[config.mk]
export PLATFORM = asap7
export DESIGN_NAME = i2s_tx_scheduler
export DESIGN_NICKNAME = d
export VERILOG_FILES = /design/src/rtl/i2s_tx_scheduler.sv
export SDC_FILE = /design/constraint.sdc
export NUM_CORES = 1
export LEC_CHECK = 0
export CAP_MARGIN = 20
export CORE_ASPECT_RATIO = 0.9
export CORE_MARGIN = 1
export CORE_UTILIZATION = 35
export CORNER = BC
export DETAILED_ROUTE_END_ITERATION = 8
export DONT_BUFFER_PORTS = 1
export MAX_ROUTING_LAYER = M5
export PLACE_DENSITY_LB_ADDON = 0.25
export SLEW_MARGIN = 10
export SYNTH_ARGS = -nofsm -noshare
export SYNTH_HDL_FRONTEND = slang
export SYNTH_SLANG_ARGS = --single-unit
[constraint.sdc]
# times in ps, capacitances in fF
create_clock -name clk -period 190 [get_ports clk]
set_input_delay 28.5 -clock clk [delete_from_list [all_inputs] [get_ports clk]]
set_output_delay 28.5 -clock clk [all_outputs]
set_load 1 [all_outputs]
[src/rtl/i2s_tx_scheduler.sv]
// Frame/slot sequencer for the I2S/TDM serializer: buffers one sample per slot and issues load strobes.
// Optional I2S_SCHED_REPEAT_EN: an underrun resends the last word sent in that slot instead of zeros.
module i2s_tx_scheduler #(
  parameter int NUM_SLOTS = 2,
  parameter int DW        = 32
) (
  input  logic                    clk,
  input  logic                    rst,
  input  logic                    run,
  input  logic [NUM_SLOTS-1:0]    ch_valid,
  output logic [NUM_SLOTS-1:0]    ch_ready,
  input  logic [NUM_SLOTS*DW-1:0] ch_data,
  output logic                    ser_load,
  output logic [DW-1:0]           ser_data,
  output logic                    ws,
  output logic                    frame_start,
  output logic                    busy,
  output logic [NUM_SLOTS-1:0]    underrun,
  input  logic                    underrun_clr
);

  localparam int SW = $clog2(NUM_SLOTS);
  localparam int BW = $clog2(DW);

  typedef enum logic [1:0] {IDLE, RUN, DRAIN} state_t;

  state_t                 state_reg, state_next;
  logic [BW-1:0]          bit_cnt_reg;
  logic [SW-1:0]          slot_cnt_reg;
  logic [SW-1:0]          slot_nxt;
  logic                   active, bit_last, frame_last, drain_exit, load;
  logic [NUM_SLOTS-1:0]   consume;
  logic [NUM_SLOTS-1:0]   valid_reg;
  logic [DW-1:0]          hold_reg [NUM_SLOTS];
  logic [NUM_SLOTS-1:0]   underrun_reg;
  logic [DW-1:0]          fallback;
  logic [DW-1:0]          word;
  logic                   ser_load_reg, ws_reg, frame_start_reg;
  logic [DW-1:0]          ser_data_reg;

  assign slot_nxt   = slot_cnt_reg + SW'(1);
  assign active     = (state_reg != IDLE);
  assign bit_last   = (bit_cnt_reg == BW'(DW - 1));
  assign frame_last = (slot_cnt_reg == SW'(NUM_SLOTS - 1));
  // Leaving DRAIN at the end of the last slot must not start another slot.
  assign drain_exit = (state_reg == DRAIN) && !run && bit_last && frame_last;
  assign load       = active && bit_last && !drain_exit;

  always_comb begin
    state_next = state_reg;
    case (state_reg)
      IDLE:    if (run) state_next = RUN;
      RUN:     if (!run) state_next = DRAIN;
      DRAIN: begin
        if (run)
          state_next = RUN;
        else if (bit_last && frame_last)
          state_next = IDLE;
      end
      default: state_next = IDLE;
    endcase
  end

  always_ff @(posedge clk) begin
    if (rst) begin
      state_reg    <= IDLE;
      bit_cnt_reg  <= BW'(DW - 1);
      slot_cnt_reg <= SW'(NUM_SLOTS - 1);
    end else begin
      state_reg <= state_next;
      if (load) begin
        bit_cnt_reg  <= '0;
        slot_cnt_reg <= slot_nxt;
      end else if (active && !drain_exit) begin
        bit_cnt_reg <= bit_cnt_reg + BW'(1);
      end
    end
  end

  for (genvar gi = 0; gi < NUM_SLOTS; gi++) begin : g_slot
    assign consume[gi]  = load && (slot_nxt == SW'(gi));
    assign ch_ready[gi] = !valid_reg[gi] || consume[gi];
  end

  // A write in the consuming cycle wins: the old word leaves, the new one stays valid.
  always_ff @(posedge clk) begin
    for (int i = 0; i < NUM_SLOTS; i++) begin
      if (rst) begin
        valid_reg[i]    <= 1'b0;
        hold_reg[i]     <= '0;
        underrun_reg[i] <= 1'b0;
      end else begin
        if (ch_valid[i] && ch_ready[i]) begin
          hold_reg[i]  <= ch_data[i*DW +: DW];
          valid_reg[i] <= 1'b1;
        end else if (consume[i]) begin
          valid_reg[i] <= 1'b0;
        end
        if (consume[i] && !valid_reg[i])
          underrun_reg[i] <= 1'b1;
        else if (underrun_clr)
          underrun_reg[i] <= 1'b0;
      end
    end
  end

`ifdef I2S_SCHED_REPEAT_EN
  logic [DW-1:0] last_reg [NUM_SLOTS];

  assign fallback = last_reg[slot_nxt];

  always_ff @(posedge clk) begin
    for (int i = 0; i < NUM_SLOTS; i++) begin
      if (rst)
        last_reg[i] <= '0;
      else if (consume[i] && valid_reg[i])
        last_reg[i] <= hold_reg[i];
    end
  end
`else
  assign fallback = '0;
`endif

  assign word = valid_reg[slot_nxt] ? hold_reg[slot_nxt] : fallback;

  always_ff @(posedge clk) begin
    if (rst) begin
      ser_load_reg    <= 1'b0;
      ser_data_reg    <= '0;
      ws_reg          <= 1'b0;
      frame_start_reg <= 1'b0;
    end else begin
      ser_load_reg    <= load;
      frame_start_reg <= load && (slot_nxt == '0);
      if (load) begin
        ser_data_reg <= word;
        ws_reg       <= slot_nxt[SW-1];
      end
    end
  end

  assign ser_load    = ser_load_reg;
  assign ser_data    = ser_data_reg;
  assign ws          = ws_reg;
  assign frame_start = frame_start_reg;
  assign busy        = active;
  assign underrun    = underrun_reg;

endmodule

==> metrics.log, run 1 <==
[metrics] CTS HTree Levels: 3
[metrics] Mapped Area: 69.6 um2
[metrics] Clock Latency Late Sink: 51 ps
[metrics] Clk pwr share: 0.265
[metrics] proportion of synthesized chip area in sequential cells: 0.465
[metrics] highest clock rate: 4570 MHz
[metrics] via count of the first global-routing pass: 4736
[metrics] type of origin of the critical path: flip-flop
[metrics] synth warn: 1
[metrics] number of placed instances, taps included: 575
[metrics] final period utilization: 1.15
[metrics] sum of negative setup slack: -1073 ps
[metrics] relative area change from synthesis to final layout: 27.2%
[metrics] pwr dens: around 22000 nW/um2
[metrics] number of DRC violations after detailed routing: 0
[metrics] setup violation total in the final timing report: between 100 and 150
[metrics] net count after synthesis: 552
[metrics] Post-Syn Area per Cell: 0.145 um2
[metrics] Setup Skew: roughly 4.6 ps
[metrics] nature of the critical path endpoint: primary output
[metrics] max FFs per register: 64
[metrics] max-cap check violation count: 0
[metrics] routability cong.: 0.566
[metrics] #FFs+latches synth: 111
[metrics] leakage dissipation: 49.2 nW
[metrics] remaining global-route overflow: 0
[metrics] data required time at the worst endpoint: 162 ps
[metrics] internal cell power: 0.00142 W
[metrics] Sequential Power Share: 0.508
[metrics] proportion of total power due to net switching: 0.274
[metrics] cell breakdown of the critical path: OR5x1 -> BUFx6f -> NOR2x2 -> AO21x2 -> BUFx6f
[metrics] wire length on M2: 682 um
[metrics] number of cells produced by synthesis: roughly 480
[metrics] Buf+Inv Stages, Crit Path: 2
[metrics] maximum cell stage delay along the critical path: 40 ps
[metrics] starting density of the core: 0.356
[metrics] number of buffers created by CTS: 9
[metrics] length of routed M4 wiring: 124 um
[metrics] violation count after the first detailed-route iteration: 104
[metrics] TritonCTS clock tree: built
[metrics] net count of the finished layout: 742
[metrics] commonest non-fill, non-tap cell in the layout: BUFx2
[metrics] status: finished, violations left
[metrics] Max-slew headroom: 0.530
[metrics] reg2reg setup slack: -17 ps
[metrics] pins over their slew limit: 0
[metrics] cell types with the largest area share after synthesis: DFFHQNx1, AOI221x1, OAI22x1
[metrics] number of vias per cell: around 6.6
[metrics] detailed-placement wirelength estimate: between 1 and 1.5 mm
[metrics] highest-delay cell along the critical path: DFFHQNx1
[metrics] commonest cells after routing, fill and taps aside: BUFx2, DFFHQNx1, INVx1
[metrics] share of post-route cells with drive strength above 1: 0.427
[metrics] Die Height: 15.4 um
[metrics] All-Layer GR Usage: 0.0980
[metrics] area share of the largest cell type after synthesis: 0.465
[metrics] number of unique standard cell types used by synthesis: 32
[metrics] largest net degree at the start of global routing: 38
[metrics] sum of routed wire length over all layers: 1.64 mm
[metrics] via count: 5083
[metrics] setup repair after global routing missed its margin: yes
[metrics] wire length of the first global-routing pass: 2.44 mm
[metrics] arrival time of the worst setup path: 191 ps
[metrics] top fanout value on the critical path: 5
[metrics] buffer type at the clock tree root: BUFx4
[metrics] drt pass-1 iters: 3
[metrics] I/O Pins: 110
[metrics] combinational share of power: 0.227
[metrics] violated checks: negative setup slack
[metrics] post-layout total power: 0.00195 W
[metrics] Inserted Diodes: 0
[metrics] maximum clock insertion buffer count: 2
[metrics] Final Util: 0.453
[metrics] Reg clk slew, reported paths: 23 ps
[metrics] number of nets with antenna violations after routing: 0
[metrics] Worst path top cell family by delay: simple AND/OR/NAND/NOR gates
[metrics] M3 Wirelength: between 700 and 800 um
[metrics] net load switching power: 0.000536 W
[metrics] Hold Slack: between 3 and 4 ps
[metrics] main flop type after synthesis: DFFHQNx1
[metrics] dominant cell type by area after synthesis: DFFHQNx1
[metrics] count of non-filler cells in the finished layout: 775
[metrics] type of the setup path with the least slack: flip-flop to primary output
[metrics] most common cell type on the critical path: BUFx6f
[metrics] maximum ir drop on the vdd rail: between 4000 and 5000 uV
[metrics] Worst Tran Pin Value: 150 ps
[metrics] # fillers: 957
[metrics] port bufs: 0
[metrics] Die X-Extent: 16.9 um
[metrics] final hold viol count: 0
[metrics] number of placement rows: just under 50
[metrics] overall die area: 259 um2
[metrics] number of sinks handled by clock tree synthesis: approximately 110
[metrics] path class of the lowest-slack min-delay path: primary input to flip-flop
[metrics] Final min period: 219 ps
[metrics] share of flip-flops with an asynchronous set or reset after synthesis: 0
[metrics] post-route setup slack: -29.0 ps
[metrics] Core Area: slightly below 200 um2
[metrics] average routed wire per standard cell: 2.11 um
path summary, 6_finish.rpt:
check	start	end	cells after the start
setup reg to reg	bit_cnt_reg[3]	ser_data[7]	7
hold reg to reg	ser_data[19]	ser_data[19]	1
hold / removal	ch_data[32]	hold_reg[1][0]	3
setup / recovery	bit_cnt_reg[3]	ch_ready[0]	5
synthesized netlist by cell type (2+ instances only):
cell type	n
AND2x2	34
AND3x1	7
AO21x1	42
AO22x1	33
AOI21x1	5
AOI221x1	32
BUFx2	25
BUFx4f	2
BUFx6f	10
DFFHQNx1	111
INVx1	82
NAND2x1	5
NOR2x1	36
OA211x2	3
OA21x2	5
OAI22x1	32
OR5x1	3
per-layer routing:
metal,share of wire,GRT usage
M4,0.076,0.0270
M3,0.46,0.141
M2,0.42,0.176
M6,0,-
M5,0.044,0.0251
M7,0,-
repair_timing:
item,CTS,global route
setup buffers,3,7
hold buffers,122,45
pin swaps,3,17
gates cloned,5,2
gates resized for setup,19,10
hold endpoints to repair,74,23
setup endpoints to repair,42,67
power groups by stage:
stage / Clock (W) / Combinational, W / Sequential, W
after CTS: 0.000525 / 0.000402 / 0.000992
final: 0.000517 / 0.000444 / 0.000992
after floorplan: 0 / 0.000295 / 0.00102
after global routing: 0.000551 / 0.000464 / 0.000996
after global placement: 0 / 0.000318 / 0.00103
after detailed placement: 0 / 0.000321 / 0.00103
cells by family after synthesis:
group	share of synthesized area
simple gates	0.120
buf+inv	0.108
compound gates	0.308
flops	0.465
worst reg2reg max path: cells and delay by family, from the launching register on:
| kind | cells | stage delay, ps |
|---|---|---|
| AOI/OAI and AO/OA | 2 | 44 |
| DFF | 1 | 40 |
| and+or+nand+nor | 2 | 58 |
| buffers and inverters | 3 | 51 |
through the flow:
step,worst slack [ps],cell area [um2]
floorplan,-4.67,69.7
global placement,-2.91,72.3
detailed placement,-5.93,72.3
CTS,-42.6,84.2
global route,-36.7,88.6
finish,-29.0,88.6
layout make-up:
cell class | instances | area (um2) | area share
clock buffers | 15 | 1.81 | 0.0204
clock inverters | 1 | 0.0729 | 0.000823
inverters | 83 | 3.66 | 0.0413
multi-input cells | 249 | 29.8 | 0.337
flip-flops and latches | 111 | 32.4 | 0.366
well taps | 98 | 2.86 | 0.0323
repair buffers | 218 | 18.0 | 0.203
(Power assumes the default switching activity.)
==> inputs of run 2 (changes only) <==
- ABC_AREA: default -> 1
==> run 2 against run 1 <==
The run still ends with negative setup slack unresolved. Die area is 20% higher. Area after synthesis up 23%. First-iteration DRC count fell by 38%. Combinational power rose by 23%. Worst hold slack lost 0.98 ps. Total power grew 6.6%. Clock power is 10% higher. Critical endpoint is now ch_ready[1]. Largest cell class is now multi-input gates.
==> metrics.log, run 2 <==
[metrics] status: finished, violations left
[metrics] violated checks: negative setup slack
[metrics] number of buffers created by CTS: 9
[metrics] dominant cell type by area after synthesis: DFFHQNx1
[metrics] wire length of the first global-routing pass: roughly 2.8 mm
[metrics] average routed wire per standard cell: between 2 and 2.5 um
[metrics] # fillers: 1116
[metrics] share of post-route cells with drive strength above 1: 0.356
[metrics] setup repair after global routing missed its margin: yes
[metrics] remaining global-route overflow: 0
[metrics] CTS HTree Levels: 3
[metrics] leakage dissipation: ~70 nW
[metrics] number of nets with antenna violations after routing: 0
[metrics] final period utilization: 1.12
[metrics] Post-Syn Area per Cell: 0.139 um2
[metrics] via count of the first global-routing pass: 5586
[metrics] port bufs: 0
[metrics] starting density of the core: 0.358
[metrics] Clock Latency Late Sink: 52 ps
[metrics] cell types with the largest area share after synthesis: DFFHQNx1, NAND3x1, NAND2x1
[metrics] pre-CTS setup slack: -10.2 ps
[metrics] I/O Pins: 110
[metrics] Inserted Diodes: 0
[metrics] post-layout total power: between 0.002 and 0.0025 W
[metrics] final design instance area without fill: approximately 110 um2
[metrics] top-count cell post-synth: DFFHQNx1
[metrics] number of placement rows: 54
[metrics] sum of routed wire length over all layers: about 1.8 mm
[metrics] M3 Wirelength: 883 um
[metrics] #FFs+latches synth: 111
[metrics] arrival time of the worst setup path: 184 ps
[metrics] top fanout value on the critical path: 3
[metrics] via count: 5611
[metrics] wire length on M2: 717 um
[metrics] share of flip-flops with an asynchronous set or reset after synthesis: 0
[metrics] number of unique standard cell types used by synthesis: 26
[metrics] highest clock rate: roughly 4700 MHz
[metrics] Final min period: 213 ps
[metrics] commonest non-fill, non-tap cell in the layout: BUFx2
[metrics] relative area change from synthesis to final layout: 24.4%
[metrics] proportion of synthesized chip area in sequential cells: 0.378
[metrics] setup violation total in the final timing report: 101
[metrics] data required time at the worst endpoint: 162 ps
[metrics] number of cells produced by synthesis: 615
[metrics] maximum clock insertion buffer count: 2
[metrics] top cell types by occurrence after synthesis: DFFHQNx1, NAND3x1, INVx1, NAND2x1
[metrics] Reg clk slew, reported paths: about 26 ps
[metrics] Setup Skew: 4.75 ps
[metrics] type of the setup path with the least slack: flip-flop to primary output
[metrics] net count after synthesis: 685
[metrics] commonest cells after routing, fill and taps aside: BUFx2, DFFHQNx1, NAND3x1
[metrics] largest net degree at the start of global routing: between 40 and 50
[metrics] maximum ir drop on the vdd rail: 7350 uV
[metrics] routability cong.: 0.567
[metrics] overall die area: 311 um2
[metrics] number of vias per cell: roughly 6.2
[metrics] Worst Tran Pin Value: 211 ps
[metrics] number of sinks handled by clock tree synthesis: approximately 110
[metrics] pins over their slew limit: 0
[metrics] buffer type at the clock tree root: BUFx4
[metrics] sum of negative setup slack: -1347 ps
[metrics] Core Area: around 240 um2
[metrics] Die X-Extent: 18.5 um
[metrics] path class of the lowest-slack min-delay path: primary input to flip-flop
[metrics] main flop type after synthesis: DFFHQNx1
[metrics] detailed-placement wirelength estimate: 1.22 mm
[metrics] violation count after the first detailed-route iteration: 64
[metrics] Mapped Area: about 86 um2
[metrics] final hold viol count: 0
[metrics] pwr dens: approximately 20000 nW/um2
[metrics] area share of the largest cell type after synthesis: 0.378
[metrics] synth warn: 1
[metrics] Max-slew headroom: 0.342
[metrics] Die Height: about 17 um
[metrics] TritonCTS clock tree: built
[metrics] max-cap check violation count: 0
[metrics] post-route setup slack: -22.9 ps
[metrics] number of DRC violations after detailed routing: 0
[metrics] nature of the critical path endpoint: primary output
[metrics] All-Layer GR Usage: 0.0929
[metrics] Area after DPL: 89.7 um2
[metrics] type of origin of the critical path: flip-flop
[metrics] drt pass-1 iters: 4
[metrics] max FFs per register: 64
[metrics] net count of the finished layout: 864
[metrics] length of routed M4 wiring: 151 um
==> run 2: cell type report <==
type	count	area, um2	share of cell area
tap	108	3.15	0.0296
multi-input combinational	376	45.3	0.425
inverter	85	3.81	0.0357
clock buffer	14	2.01	0.0189
sequential	111	32.4	0.304
clock inverter	1	0.0729	0.000684
timing repair buffer	211	19.8	0.186
==> run 2: kinds of logic after synthesis <==
family	after synthesis	synth area share
buffers and inverters	128	0.0994
AND/OR/NAND/NOR	258	0.375
flip-flops	111	0.378
AO/OA/AOI/OAI	116	0.144
XOR/XNOR	2	0.00375
==> run 2: per-stage QoR <==
| stage | std cells | util | hold WS [ps] |
|---|---|---|---|
| 2_1_floorplan | 615 | - | 32.7 |
| 3_3_place_gp | 728 | 0.375 | 28.7 |
| 3_5_place_dp | 728 | 0.375 | 28.2 |
| 4_1_cts | 892 | 0.437 | 0.0367 |
| 5_1_grt | 906 | 0.445 | 0.0615 |
| 6_report | 906 | 0.445 | 2.10 |
==> run 2: layer usage <==
metal	global-route usage	vias to the layer above	part of all wire
M1	-	2305	-
M2	0.153	3014	0.40
M3	0.148	224	0.49
M4	0.0301	68	0.083
M5	0.0162	0	0.033
M6	-	0	0
M7	-	-	0
==> run 2: final timing paths <==
kind	startpoint	to	slack, ps	depth (start not counted)
worst max-delay path	bit_cnt_reg[3]	ch_ready[1]	-23	5
worst min-delay path	ch_data[53]	hold_reg[1][21]	2	4
worst max register to register	bit_cnt_reg[3]	hold_reg[1][2]	-22	9
worst min register to register	hold_reg[1][26]	hold_reg[1][26]	37	1
==> run 2: what timing repair did <==
action | in CTS | in global routing
setup buffers | 6 | 9
resized for setup | 32 | 14
hold endpoints to repair | 107 | 1
endpoints found under the setup margin | 75 | 103
hold buffers | 140 | 1
pin swaps | 19 | 15
cloned | 4 | 4
==> run 2: critical path: stages (launching register included) <==
cell      delay (ps)
DFFHQNx2          49
NOR2x2            12
NAND2x2           11
OR4x2             34
NAND2x2           11
BUFx6f            14
==> run 2: where the power goes <==
part           switching [W]  leakage (nW)  internal, W
clock network       0.000293          1.78     0.000277
logic               0.000303          50.1     0.000241
registers          0.0000279          18.0     0.000939
total               0.000625          69.9      0.00146
==> inputs of run 3 (changes only) <==
==> constraint.sdc (replaced) <==
# times in ps, capacitances in fF
create_clock -name clk -period 190 [get_ports clk]
set_input_delay 28.5 -clock clk [delete_from_list [all_inputs] [get_ports clk]]
set_output_delay 28.5 -clock clk [all_outputs]
set_load 10 [all_outputs]
==> run 3 against run 2 <==
The run still ends with negative setup slack unresolved. Via count up 0.62%. Flip-flop and latch count unchanged. Highest routed layer unchanged. Critical endpoint is now ch_ready[0]. Total power up 7.5%. Sequential share of layout area down 2.6 points. Clock skew down 0.81 ps. Cell area up 9.3%. First-iteration DRC count up 19%. Sequential power about the same. Final cell count up 1.3%. Combinational power up 21%. Global-route usage about the same. Die area unchanged.
==> metrics.log, run 3 (synthesis gave the netlist of run 2 again) <==
[metrics] status: finished, violations left
[metrics] violated checks: negative setup slack
[metrics] top fanout value on the critical path: 3
[metrics] arrival time of the worst setup path: ~200 ps
[metrics] average routed wire per standard cell: 2.03 um
[metrics] Area after DPL: 90.3 um2
[metrics] post-layout total power: approximately 0.0022 W
[metrics] M3 Wirelength: roughly 900 um
[metrics] wire length on M2: 732 um
[metrics] Die X-Extent: 18.5 um
[metrics] max FFs per register: 64
[metrics] relative area change from synthesis to final layout: 35.9%
[metrics] net count of the finished layout: 876
[metrics] number of sinks handled by clock tree synthesis: 111
[metrics] Clock Latency Late Sink: 50 ps
[metrics] routability cong.: 0.556
[metrics] leakage dissipation: 79.3 nW
[metrics] All-Layer GR Usage: 0.0934
[metrics] violation count after the first detailed-route iteration: 76
[metrics] Worst Tran Pin Value: ~220 ps
[metrics] Clk pwr share: 0.273
[metrics] Die Height: about 17 um
[metrics] highest clock rate: 4370 MHz
[metrics] combinational share of power: 0.295
[metrics] final design instance area without fill: approximately 120 um2
[metrics] maximum clock insertion buffer count: 2
[metrics] share of post-route cells with drive strength above 1: 0.442
[metrics] CTS HTree Levels: 3
[metrics] Multi-input gate area: 52.8 um2
[metrics] largest net degree at the start of global routing: 42
[metrics] Setup Skew: 3.94 ps
[metrics] overall die area: 311 um2
[metrics] # fillers: 1061
[metrics] Hold Slack: 3.12 ps
[metrics] Sequential Power Share: 0.432
[metrics] internal cell power: between 0.0015 and 0.002 W
[metrics] starting density of the core: 0.358
[metrics] data required time at the worst endpoint: 162 ps
[metrics] remaining global-route overflow: 0
[metrics] number of vias per cell: 6.15
[metrics] Final Util: 0.486
[metrics] path class of the lowest-slack min-delay path: primary input to flip-flop
[metrics] number of placement rows: 54
[metrics] max-cap check violation count: 0
[metrics] via count of the first global-routing pass: 5698
[metrics] type of origin of the critical path: flip-flop
[metrics] drt pass-1 iters: 4
[metrics] type of the setup path with the least slack: flip-flop to primary output
[metrics] maximum ir drop on the vdd rail: 5890 uV
[metrics] proportion of total power due to net switching: 0.315
[metrics] detailed-placement wirelength estimate: 1.22 mm
[metrics] commonest non-fill, non-tap cell in the layout: BUFx2
[metrics] number of nets with antenna violations after routing: 0
[metrics] combined flip-flop and latch cell area: 32.4 um2
[metrics] Reg clk slew, reported paths: 24 ps
[metrics] nature of the critical path endpoint: primary output
[metrics] pwr dens: roughly 19000 nW/um2
[metrics] setup repair after global routing missed its margin: yes
[metrics] pre-CTS setup slack: -10.9 ps
[metrics] setup violation total in the final timing report: 101
[metrics] TritonCTS clock tree: built
[metrics] port bufs: 0
[metrics] Core Area: 239 um2
[metrics] net load switching power: 0.000705 W
[metrics] number of buffers created by CTS: 9
[metrics] length of routed M4 wiring: 144 um
[metrics] reg2reg setup slack: -27 ps
[metrics] final hold viol count: 0
[metrics] commonest cells after routing, fill and taps aside: BUFx2, DFFHQNx1, INVx1
[metrics] final period utilization: 1.20
[metrics] I/O Pins: 110
[metrics] sum of routed wire length over all layers: 1.86 mm
[metrics] Max-slew headroom: 0.319
[metrics] buffer type at the clock tree root: BUFx4
[metrics] Final min period: 229 ps
[metrics] Inserted Diodes: 0
[metrics] via count: between 5000 and 6000
[metrics] post-route setup slack: -38.6 ps
[metrics] wire length of the first global-routing pass: 2.85 mm
[metrics] number of DRC violations after detailed routing: 0
[metrics] pins over their slew limit: 0
## run 3: cell count changes in the layout (fill, tap and decap cells not counted)
| cell | before | now |
|---|---|---|
| BUFx24 | 2 | 3 |
| NAND3x2 | 0 | 52 |
| BUFx12 | 2 | 1 |
| NAND2x1 | 70 | 60 |
| AND2x4 | 0 | 1 |
| INVx2 | 2 | 1 |
| NAND2x2 | 36 | 46 |
| BUFx2 | 142 | 141 |
| AND2x2 | 3 | 2 |
| BUFx12f | 9 | 14 |
| BUFx4 | 10 | 9 |
| BUFx6f | 19 | 23 |
| BUFx3 | 37 | 43 |
| NAND3x1 | 99 | 47 |
## run 3: path summary, 6_finish.rpt
path | start | end | cells past startpoint
max | bit_cnt_reg[3] | ch_ready[0] | 7
min | ch_data[17] | hold_reg[0][17] | 4
max reg2reg | bit_cnt_reg[2] | hold_reg[0][17] | 10
min reg2reg | hold_reg[1][4] | hold_reg[1][4] | 1
## run 3: per-layer routing
layer / track usage / vias up / share of wire
M5: 0.0219 / 0 / 0.042
M4: 0.0212 / 75 / 0.077
M3: 0.143 / 247 / 0.49
M6: - / 0 / 0
M2: 0.164 / 3044 / 0.39
M7: - / - / 0
M1: - / 2280 / -
## run 3: final cells by class
| type | count | area share |
|---|---|---|
| timing repair buffer | 223 | 0.189 |
| inverter | 85 | 0.0328 |
| tap | 108 | 0.0271 |
| sequential | 111 | 0.278 |
| clock buffer | 15 | 0.0197 |
| multi-input combinational | 376 | 0.453 |
## run 3: critical path, stage by stage, from the launching register on
cell      delay (ps)
DFFHQNx2          48
NOR2x2            13
NAND2x2           13
NOR3x1            14
NAND3x1           17
BUFx3             18
NAND2x2            7
BUFx6f            17
## run 3: power by group through the flow
| stage | clock network (W) | registers (W) | logic (W) |
|---|---|---|---|
| floorplan | 0 | 0.00100 | 0.000370 |
| global placement | 0 | 0.00100 | 0.000423 |
| detailed placement | 0 | 0.00100 | 0.000426 |
| CTS | 0.000616 | 0.000967 | 0.000591 |
| global route | 0.000643 | 0.000970 | 0.000686 |
| finish | 0.000611 | 0.000967 | 0.000660 |
## run 3: timing repair
item	4_1_cts	5_1_grt
setup buffers	18	18
setup endpoints to repair	59	105
hold endpoints to repair	107	1
gates resized for setup	49	73
gates cloned	4	4
pin swaps	42	29
hold buffers	137	1
## run 3: per-stage QoR
step	cells	setup TNS, ps
2_1_floorplan	615	-930
5_1_grt	918	-2284
3_3_place_gp	729	-310
6_report	918	-1674
4_1_cts	903	-1179
3_5_place_dp	729	-379
